File: src/rtl/sort_stream_io.sv
// Stream front-end for an external sort engine: loads a batch into sort memory,
// hands the memory to the sort controller, then streams the sorted words out.
// Define SORT_STREAM_IO_DESC_EN to unload in descending address order.
module sort_stream_io #(
    parameter int unsigned DATA_W = 8,
    parameter int unsigned DEPTH  = 8,
    localparam int unsigned AW    = $clog2(DEPTH)
) (
    input  logic              clk,
    input  logic              rst,
    input  logic              in_valid,
    input  logic [DATA_W-1:0] in_data,
    output logic              in_ready,
    output logic              mem_own,
    output logic              mem_we,
    output logic [AW-1:0]     mem_addr,
    output logic [DATA_W-1:0] mem_wdata,
    input  logic [DATA_W-1:0] mem_rdata,
    output logic              sort_s,
    input  logic              sort_done,
    output logic              out_valid,
    output logic [DATA_W-1:0] out_data,
    output logic              out_last,
    input  logic              out_ready,
    output logic              busy
);

    localparam logic [AW-1:0] LAST = AW'(DEPTH - 1);

    typedef enum logic [2:0] {
        S_LOAD,
        S_START,
        S_WAIT,
        S_RADDR,
        S_RDATA,
        S_OUT
    } state_t;

    state_t            state;
    state_t            state_nx;
    logic [AW-1:0]     wcnt;
    logic [AW-1:0]     rcnt;
    logic [AW-1:0]     raddr;
    logic [DATA_W-1:0] data_q;
    logic              wr_fire;
    logic              rd_fire;

`ifdef SORT_STREAM_IO_DESC_EN
    assign raddr = LAST - rcnt;
`else
    assign raddr = rcnt;
`endif

    assign out_data = data_q;
    assign busy     = (state != S_LOAD);

    // State, counters and output word register
    always_ff @(posedge clk) begin
        if (rst) begin
            state  <= S_LOAD;
            wcnt   <= '0;
            rcnt   <= '0;
            data_q <= '0;
        end else begin
            state <= state_nx;
            if (wr_fire) begin
                wcnt <= (wcnt == LAST) ? '0 : wcnt + AW'(1);
            end
            if (state == S_RDATA) begin
                data_q <= mem_rdata;
            end
            if (rd_fire) begin
                rcnt <= (rcnt == LAST) ? '0 : rcnt + AW'(1);
            end
        end
    end

    // Next-state and port decode; sort_s is masked by rst so it drops immediately
    always_comb begin
        state_nx  = state;
        in_ready  = 1'b0;
        mem_own   = 1'b1;
        mem_we    = 1'b0;
        mem_addr  = '0;
        mem_wdata = '0;
        sort_s    = 1'b0;
        out_valid = 1'b0;
        out_last  = 1'b0;
        wr_fire   = 1'b0;
        rd_fire   = 1'b0;
        case (state)
            S_LOAD: begin
                in_ready = 1'b1;
                mem_addr = wcnt;
                if (in_valid) begin
                    wr_fire   = 1'b1;
                    mem_we    = 1'b1;
                    mem_wdata = in_data;
                    if (wcnt == LAST) begin
                        state_nx = S_START;
                    end
                end
            end
            S_START: begin
                mem_own  = 1'b0;
                sort_s   = ~rst;
                state_nx = S_WAIT;
            end
            S_WAIT: begin
                mem_own = 1'b0;
                sort_s  = ~rst;
                if (sort_done) begin
                    state_nx = S_RADDR;
                end
            end
            S_RADDR: begin
                mem_addr = raddr;
                state_nx = S_RDATA;
            end
            S_RDATA: begin
                mem_addr = raddr;
                state_nx = S_OUT;
            end
            S_OUT: begin
                out_valid = 1'b1;
                out_last  = (rcnt == LAST);
                if (out_ready) begin
                    rd_fire  = 1'b1;
                    state_nx = (rcnt == LAST) ? S_LOAD : S_RADDR;
                end
            end
            default: begin
                state_nx = S_LOAD;
            end
        endcase
    end

endmodule

File: config.mk
export PLATFORM = asap7
export DESIGN_NAME = sort_stream_io
export DESIGN_NICKNAME = d
export VERILOG_FILES = /design/src/rtl/sort_stream_io.sv
export SDC_FILE = /design/constraint.sdc
export NUM_CORES = 1
export LEC_CHECK = 0
export BUFFER_PORTS_ARGS = -buffer_cell BUFx2_ASAP7_75t_R
export CORE_MARGIN = 1
export CORE_UTILIZATION = 45
export CORNER = WC
export DETAILED_ROUTE_END_ITERATION = 16
export PLACE_DENSITY_LB_ADDON = 0.12
export SYNTH_ARGS = -nofsm -noshare
export SYNTH_HDL_FRONTEND = slang
export SYNTH_SLANG_ARGS = --single-unit
File: constraint.sdc
# times in ps, capacitances in fF
create_clock -name clk -period 305 [get_ports clk]
set_input_delay 30.5 -clock clk [delete_from_list [all_inputs] [get_ports clk]]
set_output_delay 30.5 -clock clk [all_outputs]
set_load 3 [all_outputs]
# Yosys cells after proc, flatten, opt, wreduce, memory -nomap -nowiden

Index checks and enable logic that the tools add are counted.

Input bits: 21
Logic and storage cells: 43
Register bits: 17
Output and inout bits: 26

$add $sub $neg: 2
Eq/ne operators: 11
Reduce and logical (&&, ||, !) cells: 5
Bitwise operators: 1
Mux-type cells: 20

Operators with widths:

| kind                                                            | count |
|---|---|
| 3-bit two-way mux                                               | 6 |
| 3-bit one-hot mux with 6 select lines                           | 1 |
| 8-bit two-way mux                                               | 2 |
| 3-bit == test, second input constant                            | 4 |
| 1-bit two-way mux                                               | 9 |
| 2-bit != test, second input constant                            | 4 |
| 3-bit by 1-bit adder with 3-bit output, second input constant   | 2 |
| 3-bit by 2-bit == test with 1-bit output, second input constant | 2 |
| 3-bit one-hot mux with 2 select lines                           | 1 |
| 4-bit AND reduction                                             | 1 |
| 2-bit OR reduction                                              | 2 |
| 3-bit by 1-bit == test with 1-bit output, second input constant | 1 |
| 3-bit zero test                                                 | 1 |
| 3-bit nonzero test                                              | 1 |
| 2-bit two-way mux                                               | 1 |
| 1-bit inverter                                                  | 1 |

# Depth between registers and ports, before layout

Gate-level depths: netlist (run 1).

Depth after elaboration: 4
Gate-level depth with buffers: 8

# Worst setup path before layout (run 1)

OpenSTA, ideal clock, no wires.

Path type: register -> register
Start: reg state[0]
End: reg data_q[7], in the netlist out_data[7]
Data required time: 278.2 ps
Setup time: 26.8 ps
Stages on the path, launching flop included: 8
Arrival: 323.5 ps
Slack: -45.4 ps
Path through: DFFHQNx1 INVx1 OR3x1 BUFx6f BUFx12f NAND2x1 OA211x2 BUFx6f

Cells in the longest elaborated chain, start to end: 1

RTL lines:

| element                | RTL line | source |
|---|---|---|
| start, declared        | 39       | `state_t state;` |
| start signal, assigned | 65       | `state <= state_nx;` |
| 3-bit == test          | 69       | `if (state == S_RDATA) begin` |
| end signal, assigned   | 70       | `data_q <= mem_rdata;` |
| end, declared          | 44       | `logic [DATA_W-1:0] data_q;` |

Every way passes these cells.
A chain may end at the register's enable or synchronous reset.

# Worst setup path after layout (run 1)

Start: reg state[2]
End: out out_last

Cells in the longest elaborated chain, start to end: 2

RTL lines:

| element           | RTL line | source |
|---|---|---|
| 3-bit == test     | 91       | `case (state)` |
| 1-bit two-way mux | 91       |  |
| end, declared     | 23       | `output logic out_last,` |

Every way passes these cells.

==> out/qor.log, run 1 <==
INFO  route          postRouteAntennaNets=0
INFO  floorplanning  initial_utilization=48.2%
INFO  synth          synth.yosys.seq_area_share=30.5%
INFO  synth          yosys_most_used_dff=DFFHQNx1
INFO  synth          synthDominantAreaCellType=DFFHQNx1
INFO  sta            report.final.hold_viol_count=0
INFO  sta            setup_viol_count_final=34
INFO  synth          syn_inst=124
INFO  critical_path  slowest_delay=118ps
INFO  final_layout   final_area=25.4um^2
INFO  power_and_ir_drop net-switching-power=34.5uW
INFO  floorplanning  die_h=8.01um
INFO  final_layout   layout.filler_cells=179
INFO  critical_path  timing_worst_setup_path_type=reg -> out
INFO  floorplanning  design.die.area=64.1um^2
INFO  synth          ys_seq_elements=17
INFO  critical_path  path_cells=BUFx3 -> OR3x2 -> NOR2x1 -> BUFx3
INFO  sta            fin_clk_skew=5.87ps
INFO  floorplanning  fp.dieW=8.01um
INFO  final_layout   antenna_cells=0
INFO  clock_network  cts_buffers=3
INFO  clock_network  tritoncts=done
INFO  critical_path  cp.required=275ps
INFO  final_layout   final_cell_count_no_fill=246
INFO  final_layout   areaGrowthSynthToFinish=56.2%
INFO  global_routing first_global_vias=1,316
INFO  power_and_ir_drop cellLeakagePower=447nW
INFO  power_and_ir_drop power.ir.vdd_worst=3.57mV
INFO  route          wl_per_cell=1.58um
INFO  global_routing grt_start_max_net_pins=12
INFO  synth          syn-cell-area=16.2um^2
INFO  final_layout   layout.nets=226
INFO  place          post-place-ws=-32.7ps
INFO  sta            fin_tns_setup=-1991ps
INFO  route          highest_layer=M5
INFO  route          first_iter_violations=9
INFO  synth          netlist.area_leader.share=30.5%
INFO  floorplanning  num_rows=21
INFO  global_routing grt_use_total=7.50%
INFO  clock_network  insertion_delay=70ps
INFO  route          amount_of_wire_on_m4_after_detailed_routing=28um
INFO  global_routing grt-ovfl-total=0
INFO  sta            drv_slew=0
INFO  critical_path  cp-end-kind=output pin
INFO  clock_network  clk_pin_slew=52ps
INFO  sta            min_period_over_period=128%
INFO  sta            rsz0062_at_grt=yes
INFO  synth          synth.cells.most_frequent=18 x INVx1, 17 x DFFHQNx1, 13 x AND2x2, 12 x NAND2x1, 10 x BUFx6f
INFO  synth          syn_area_per_cell=0.131um^2
INFO  route          routed-wl-m3=188um
INFO  power_and_ir_drop swShare=23.9%
INFO  route          num_vias=1,392
INFO  outcome        violated_checks=negative setup slack
INFO  clock_network  clock_tree.root_cell=BUFx2
INFO  power_and_ir_drop intPower=110uW
INFO  route          detail_route.vias_per_cell=5.66
INFO  clock_network  cts_htree_levels=1
INFO  route          wl=388um
INFO  sta            slew-limit-headroom=67.6%
INFO  run            drv.max_cap_violation_count=0
INFO  critical_path  critical_path_source_type=flop
INFO  synth          netlist_top_cells_area=DFFHQNx1 31%, BUFx6f 9.0%, AND2x2 7.0%, NAND2x1 6.5%, OA211x2 6.5%
INFO  power_and_ir_drop power_per_cell_area=5700nW/um^2
INFO  route          post-route-drc-count=0
INFO  power_and_ir_drop share_comb_of_total_power=26.7%
INFO  floorplanning  core-area=33.7um^2
INFO  power_and_ir_drop power.sequential.fraction=37.2%
INFO  place          dp_hpwl=259um
INFO  floorplanning  top_level_ports=47
INFO  hold_path      hp-class=in -> reg
INFO  sta            worst-slew-pin-transition=104ps
INFO  critical_path  most_used_cell_along_the_critical_path=BUFx3
INFO  power_and_ir_drop power_frac_clock=36.1%
INFO  place          gp_congestion=0.496
INFO  critical_path  cp_max_fo=6
INFO  sta            fmax=2560MHz
INFO  synth          synthDistinctLibCells=30
INFO  sta            timing.final.crit_period=391ps
INFO  synth          syn_nets=145
INFO  global_routing grt_pass1_wl=609um
INFO  clock_network  clock_tree_sinks=17
INFO  synth          synthesis.yosys.warnings=1
INFO  clock_network  clock_path_buffers=2
INFO  place          port_buffers=46
INFO  place          placed_area=20.4um^2
INFO  route          routedLengthm2=143um
INFO  synth          ys_async_sr_fraction=0%
INFO  critical_path  arrival=360ps
INFO  sta            setup_ws=-85.5ps
INFO  synth          post-synth-top-count-cell=INVx1
INFO  final_layout   drive_above_1_share=70.6%
INFO  critical_path  slowest_stage_cell_on_the_critical_path=DFFHQNx1
INFO  place          dp_cells=214
INFO  route          count_of_tritonroute_iterations_in_the_first_routing_pass=2
INFO  outcome        outcome=finished with violations
cells in the final DEF (no fill, tap or decap), types with 2 or more instances in the layout:
cell type	count
BUFx6f	23
OA211x2	9
AND2x4	8
AND2x2	5
XNOR2x2	2
OR4x2	2
NAND2x1	6
INVx1	15
NAND2x2	6
BUFx2	52
OAI21x1	2
NOR2x1	4
DFFHQNx1	17
OA21x2	3
INVx3	2
OR3x1	3
OR5x2	2
OAI22x1	2
AND3x1	6
BUFx3	19
power groups by stage:
| stage | combinational (mW) | clock, mW | sequential [mW] |
|---|---|---|---|
| CTS | 0.0357 | 0.0524 | 0.0537 |
| global route | 0.0399 | 0.0537 | 0.0538 |
| finish | 0.0386 | 0.0521 | 0.0537 |
| global placement | 0.0277 | 0 | 0.0560 |
| detailed placement | 0.0279 | 0 | 0.0560 |
| floorplan | 0.0182 | 0 | 0.0566 |
routing by layer:
metal  global-route usage [%]  vias to the layer above
M4                       2.26                       28
M5                       4.28                        0
M2                       15.1                      715
M7                          0                        -
M3                       15.1                       93
M6                          0                        0
M1                          -                      556
worst max-delay path, delay by kind of cell (launching register included):
family        cells  cell delay [ps]
flops             1              118
simple gates      2               86
buf+inv           2               85
state kept, by name (all words and copies together), names as in the netlist:
signal,cells
out_data,8
wcnt,3
raddr,3
state,3
area by class of cell:
cell class / instances / area, um^2 / share of cell area (%)
Sequential cell: 17 / 4.96 / 19.6
Clock buffer: 4 / 0.656 / 2.59
Tap cell: 42 / 1.22 / 4.83
Inverter: 19 / 0.962 / 3.80
Timing Repair Buffer: 92 / 8.85 / 34.9
Multi-Input combinational cell: 72 / 8.70 / 34.3
stage by stage:
step / util [%] / power [mW] / hold slack (ps)
6_report: 75.3 / 0.144 / 3.93
5_1_grt: 75.3 / 0.147 / 1.79
4_1_cts: 71.6 / 0.142 / 0.867
3_5_place_dp: 60.6 / 0.0840 / 54.4
3_3_place_gp: 60.6 / 0.0837 / 52.4
2_1_floorplan: - / 0.0749 / 24.3
cells by family after synthesis:
| family | share of synthesized area [%] |
|---|---|
| simple gates | 27.8 |
| xor+xnor | 4.04 |
| buf+inv | 20.9 |
| compound gates | 16.7 |
| flops | 30.5 |
what timing repair did:
action / CTS / global route
hold endpoints to repair: 1 / 7
hold buffers: 2 / 7
pin swaps: 17 / 16
cloned: 2 / 0
endpoints found under the setup margin: 34 / 34
setup buffers: 16 / 4
resized for setup: 72 / 13
worst paths after layout:
path           startpoint     endpoint  slack [ps]  depth (start not counted)
max              state[2]     out_last         -86                          4
min          mem_rdata[3]  out_data[3]           4                          2
max reg2reg      state[2]     raddr[1]         -78                          6
min reg2reg   out_data[4]  out_data[4]         123                          2
Power figures use the tool's default switching activity.
==> run 2: changes to the inputs <==
CORE_UTILIZATION = 30   (was 45)
SETUP_SLACK_MARGIN = 50.0   (was unset)
==> run 2 against run 1 <==
Hold slack improved by 4.5 ps. Highest routed layer unchanged. Critical path type unchanged. Via count decreased by 2.4%. First-iteration DRC count increased by 44%. Power shrank 0.72%. The flow still finishes with violations (negative setup slack). Largest cell class unchanged. Clock skew increased by 2.6 ps. Core utilization is 24 points lower. Combinational power down 1%. Cell count grew 8.1%. Setup slack better by 0.37 ps. Global-route usage shrank 2.0 points.
==> out/qor.log, run 2 (synthesis gave the netlist of run 1 again) <==
INFO  critical_path  most_used_cell_along_the_critical_path=BUFx3
INFO  hold_path      min-delay-start=out_ready
INFO  route          wl_per_cell=1.47um
INFO  place          port_buffers=46
INFO  sta            setup_viol_count_final=35
INFO  final_layout   layout.nets=236
INFO  route          postRouteAntennaNets=0
INFO  power_and_ir_drop power.ir.vdd_worst=2.67mV
INFO  floorplanning  die_h=9.35um
INFO  final_layout   final_common_cell=BUFx2
INFO  sta            fmax=2560MHz
INFO  clock_network  clock_tree_sinks=17
INFO  final_layout   final_area=26.3um^2
INFO  sta            slew-limit-headroom=67.3%
INFO  outcome        violated_checks=negative setup slack
INFO  route          count_of_tritonroute_iterations_in_the_first_routing_pass=2
INFO  sta            drv_slew=0
INFO  place          dp_hpwl=278um
INFO  floorplanning  fp.dieW=9.35um
INFO  hold_path      hold_depth=3
INFO  route          detail_route.vias_per_cell=5.11
INFO  route          post-route-drc-count=0
INFO  sta            min_period_over_period=128%
INFO  critical_path  path_cells=BUFx3 -> BUFx6f -> NOR2x1 -> AO21x1 -> AO32x1 -> BUFx3
INFO  critical_path  arrival=360ps
INFO  place          gp_congestion=0.499
INFO  sta            report.final.hold_viol_count=0
INFO  floorplanning  design.die.area=87.5um^2
INFO  critical_path  timing_worst_setup_path_type=reg -> out
INFO  clock_network  clock_tree.root_cell=BUFx2
INFO  global_routing grt_pass1_wl=611um
INFO  route          routedLengthm2=147um
INFO  sta            timing.final.crit_period=390ps
INFO  floorplanning  top_level_ports=47
INFO  global_routing first_global_vias=1,323
INFO  floorplanning  num_rows=26
INFO  route          routed-wl-m3=191um
INFO  clock_network  clock_path_buffers=2
INFO  critical_path  crit-reg2reg-launch=state[2]
INFO  global_routing grt-ovfl-total=0
INFO  clock_network  tritoncts=done
INFO  global_routing grt_use_total=5.53%
INFO  clock_network  insertion_delay=69ps
INFO  critical_path  cpLargestDelayFamily=buffers and inverters
INFO  outcome        outcome=finished with violations
INFO  sta            fin_tns_setup=-1886ps
INFO  critical_path  cp-end-kind=output pin
INFO  place          post-place-ws=-29.7ps
INFO  sta            worst-slew-pin-transition=105ps
INFO  critical_path  r2r.worst_path.cells=7
INFO  route          first_iter_violations=13
INFO  final_layout   areaGrowthSynthToFinish=62.3%
INFO  critical_path  slowest_stage_cell_on_the_critical_path=DFFHQNx1
INFO  power_and_ir_drop power_per_cell_area=5450nW/um^2
INFO  route          wl=391um
INFO  run            drv.max_cap_violation_count=0
INFO  critical_path  slowest_delay=97ps
INFO  clock_network  cts_buffers=3
INFO  critical_path  cp_max_fo=7
INFO  clock_network  clk_pin_slew=55ps
INFO  hold_path      hp-class=in -> reg
INFO  route          amount_of_wire_on_m4_after_detailed_routing=35um
INFO  final_layout   antenna_cells=0
INFO  hold_path      worstHoldEndpoint=state[0]
INFO  final_layout   layout.cells.most_common_list=58 x BUFx2, 29 x BUFx6f, 18 x BUFx3, 17 x DFFHQNx1, 15 x INVx1
INFO  global_routing grt_start_max_net_pins=12
INFO  route          num_vias=1,358
INFO  final_layout   layout.filler_cells=251
INFO  clock_network  cts_htree_levels=1
INFO  final_layout   largest_register_ffs=8
INFO  sta            setup_ws=-85.1ps
INFO  critical_path  critical_path.n_buffers_inverters=3
INFO  sta            fin_clk_skew=8.43ps
INFO  power_and_ir_drop cellLeakagePower=473nW
INFO  critical_path  r2r_end=raddr[0]
INFO  floorplanning  core-area=51.2um^2
INFO  sta            rsz0062_at_grt=yes
INFO  critical_path  regToRegSetupSlack=-62ps
INFO  floorplanning  initial_utilization=31.7%
INFO  place          placed_area=20.8um^2
INFO  final_layout   drive_above_1_share=70.1%
INFO  critical_path  cp.required=275ps
INFO  critical_path  critical_path_source_type=flop
## run 2: area by class of cell
class	count	area, um^2	area share (%)
multi-input cells	72	8.43	32.0
flip-flops and latches	17	4.96	18.8
well taps	52	1.52	5.76
inverters	19	0.962	3.65
clock buffers	4	0.656	2.49
repair buffers	102	9.81	37.3
## run 2: routing by layer
metal  up-vias  track usage, %  share of wire, %
M5           0            2.25               4.1
M7           -               0                 0
M2         690            11.4                38
M3          71            11.4                49
M4          21            1.83               9.0
M6           0               0                 0
M1         576               -                 -
## run 2: worst register-to-register path: cells and delay by family, from the launching register on
kind	cells	stage delay, ps
buffers and inverters	4	128
AOI/OAI and AO/OA	1	15
DFF	1	98
and+or+nand+nor	2	102
## run 2: repair_timing
item | in CTS | in global routing
resized for setup | 65 | 12
hold endpoints to repair | 1 | 8
setup buffers | 16 | 10
pin swaps | 17 | 8
hold buffers | 2 | 8
cloned | 2 | 0
setup endpoints to repair | 35 | 43
## run 2: stage by stage
step	hold slack, ps	std cells	power, mW	utilization [%]
floorplan	24.3	124	0.0749	-
global placement	52.8	224	0.0838	40.7
detailed placement	53.8	224	0.0840	40.7
CTS	0.483	248	0.142	48.0
global route	5.40	266	0.147	51.5
finish	8.43	266	0.143	51.5
## run 2: worst max-delay path by stage
stage | from | to | slack [ps] | depth (start not counted)
floorplan | state[0] | out_data[7] | -45 | 7
global placement | state[2] | raddr[1] | -24 | 4
CTS | state[2] | mem_addr[2] | -84 | 6
finish | state[2] | mem_addr[2] | -85 | 6
global route | state[2] | mem_addr[2] | -99 | 6
detailed placement | state[2] | raddr[1] | -30 | 4
## run 2: power breakdown
| group | internal [mW] | leakage, nW | switching (mW) |
|---|---|---|---|
| Sequential | 0.0531 | 43.1 | 0.000602 |
| Clock | 0.0336 | 12.7 | 0.0180 |
| Combinational | 0.0226 | 417 | 0.0151 |
==> run 3: changes to the inputs <==
clock period = 385 ps   (was 305 ps; I/O delays follow)
==> run 3 against run 2 <==
The flow still finishes with violations (negative setup slack). Final area decreased by 9.7%. Combinational power shrank 36%. Global-route usage decreased by 0.39 points. Cell count is 9.4% lower. Flip-flop and latch count did not move. Sequential power decreased by 20%. Clock-buffer cell count stayed put. Critical path depth shrank 1. First-iteration DRC count fell by 7.7%. Sequential share of layout area rose by 2.1 points. Die area unchanged. Register-to-register slack gained 72 ps.
==> out/qor.log, run 3 (synthesis gave the netlist of run 1 again) <==
INFO  outcome        outcome=finished with violations
INFO  outcome        violated_checks=negative setup slack
INFO  sta            worst-slew-pin-transition=82.1ps
INFO  clock_network  clock_path_buffers=2
INFO  power_and_ir_drop fin_total_pwr=108uW
INFO  route          postRouteAntennaNets=0
INFO  sta            slew-limit-headroom=74.3%
INFO  critical_path  path_cells=BUFx3 -> OR3x1 -> AND2x4 -> OAI22x1 -> BUFx3
INFO  sta            min_period_over_period=103%
INFO  sta            fin_tns_setup=-35.0ps
INFO  final_layout   antenna_cells=0
INFO  power_and_ir_drop power.ir.vdd_worst=1.46mV
INFO  final_layout   final_area=23.8um^2
INFO  critical_path  arrival=357ps
INFO  critical_path  timing_worst_setup_path_type=reg -> out
INFO  sta            fin_clk_skew=6.35ps
INFO  critical_path  cp-end-kind=output pin
INFO  global_routing grt-ovfl-total=0
INFO  global_routing first_global_vias=1,209
INFO  power_and_ir_drop cellLeakagePower=404nW
INFO  sta            report.final.hold_viol_count=0
INFO  sta            timing.final.crit_period=395ps
INFO  place          dp_hpwl=269um
INFO  floorplanning  initial_utilization=31.7%
INFO  hold_path      hp-class=in -> reg
INFO  floorplanning  core-area=51.2um^2
INFO  route          wl=369um
INFO  sta            rsz0062_at_grt=yes
INFO  floorplanning  fp.dieW=9.35um
INFO  clock_network  clock_tree_sinks=17
INFO  final_layout   postLayoutCoreUtil=46.4%
INFO  clock_network  cts_buffers=3
INFO  final_layout   layout.filler_cells=254
INFO  critical_path  most_used_cell_along_the_critical_path=BUFx3
INFO  global_routing grt_use_total=5.15%
INFO  floorplanning  die_h=9.35um
INFO  global_routing grt_pass1_wl=570um
INFO  sta            smallest_hold_slack=1.42ps
INFO  place          dp_cells=214
INFO  final_layout   largest_register_ffs=8
INFO  final_layout   layout.nets=211
INFO  floorplanning  num_rows=26
INFO  final_layout   multi_input_comb_area=8.30um^2
INFO  floorplanning  design.die.area=87.5um^2
INFO  route          wl_per_cell=1.53um
INFO  critical_path  cp.required=347ps
INFO  route          detail_route.vias_per_cell=5.14
INFO  final_layout   final_common_cell=BUFx2
INFO  route          post-route-drc-count=0
INFO  final_layout   ff_latch_area=4.97um^2
INFO  final_layout   layout.cells.most_common_list=50 x BUFx2, 20 x BUFx6f, 16 x INVx1, 16 x DFFHQNx1
INFO  route          first_iter_violations=12
INFO  critical_path  slowest_delay=102ps
INFO  clock_network  clock_tree.root_cell=BUFx2
INFO  clock_network  clk_pin_slew=50ps
INFO  clock_network  cts_htree_levels=1
INFO  floorplanning  top_level_ports=47
INFO  final_layout   drive_above_1_share=66.7%
INFO  critical_path  critical_path_source_type=flop
INFO  clock_network  insertion_delay=68ps
INFO  place          placed_area=19.3um^2
INFO  global_routing grt_start_max_net_pins=15
INFO  critical_path  slowest_stage_cell_on_the_critical_path=DFFHQNx1
INFO  power_and_ir_drop power_per_cell_area=4550nW/um^2
INFO  final_layout   final_cell_count_no_fill=241
INFO  place          post-place-ws=31.1ps
INFO  place          gp_congestion=0.504
INFO  final_layout   areaGrowthSynthToFinish=46.4%
INFO  sta            setup_ws=-10.1ps
INFO  run            drv.max_cap_violation_count=0
INFO  sta            drv_slew=0
INFO  clock_network  tritoncts=done
INFO  critical_path  cp_max_fo=6
INFO  place          port_buffers=46
INFO  route          num_vias=1,239
INFO  sta            fmax=2530MHz
INFO  route          count_of_tritonroute_iterations_in_the_first_routing_pass=2
INFO  sta            setup_viol_count_final=5
-- run 3: cell types whose count changed in the layout (fill, tap and decap cells not counted), sizes merged --
cell | previous run | this run
BUF | 106 | 81
-- run 3: worst paths after layout --
kind	start	to	slack (ps)	cells after the start
worst max-delay path	state[0]	mem_addr[0]	-10	5
worst min-delay path	rst	state[1]	1	3
worst max register to register	state[2]	wcnt[2]	10	6
worst min register to register	wcnt[1]	wcnt[1]	107	2
-- run 3: layer usage --
metal  track usage [%]  vias up  routed length, um
M7                   0        -                  0
M6                   0        0                  0
M5                2.40        0                 15
M4                1.64       19                 33
M3                10.2       66                175
M2                10.8      628                144
M1                   -      526                  -
-- run 3: timing repair --
item,CTS,global route
endpoints found under the hold margin,1,0
gates resized for setup,50,8
gates cloned,1,0
hold buffers,1,0
pin swaps,14,10
setup buffers,15,6
endpoints found under the setup margin,32,33
-- run 3: area by class of cell --
class,count,area share [%]
Multi-Input combinational cell,72,34.9
Timing Repair Buffer,77,31.1
Sequential cell,17,20.9
Tap cell,52,6.38
Inverter,19,3.93
Clock buffer,4,2.76
-- run 3: power by group --
part	leakage [nW]	internal (mW)	switching, mW
Clock	12.7	0.0266	0.0142
Sequential	43.5	0.0421	0.00107
Combinational	348	0.0138	0.0101
-- run 3: critical path: cells and delay by family (launching register included) --
kind / cells / cell delay, ps
compound gates: 1 / 19
simple gates: 2 / 82
buf+inv: 2 / 85
flops: 1 / 102
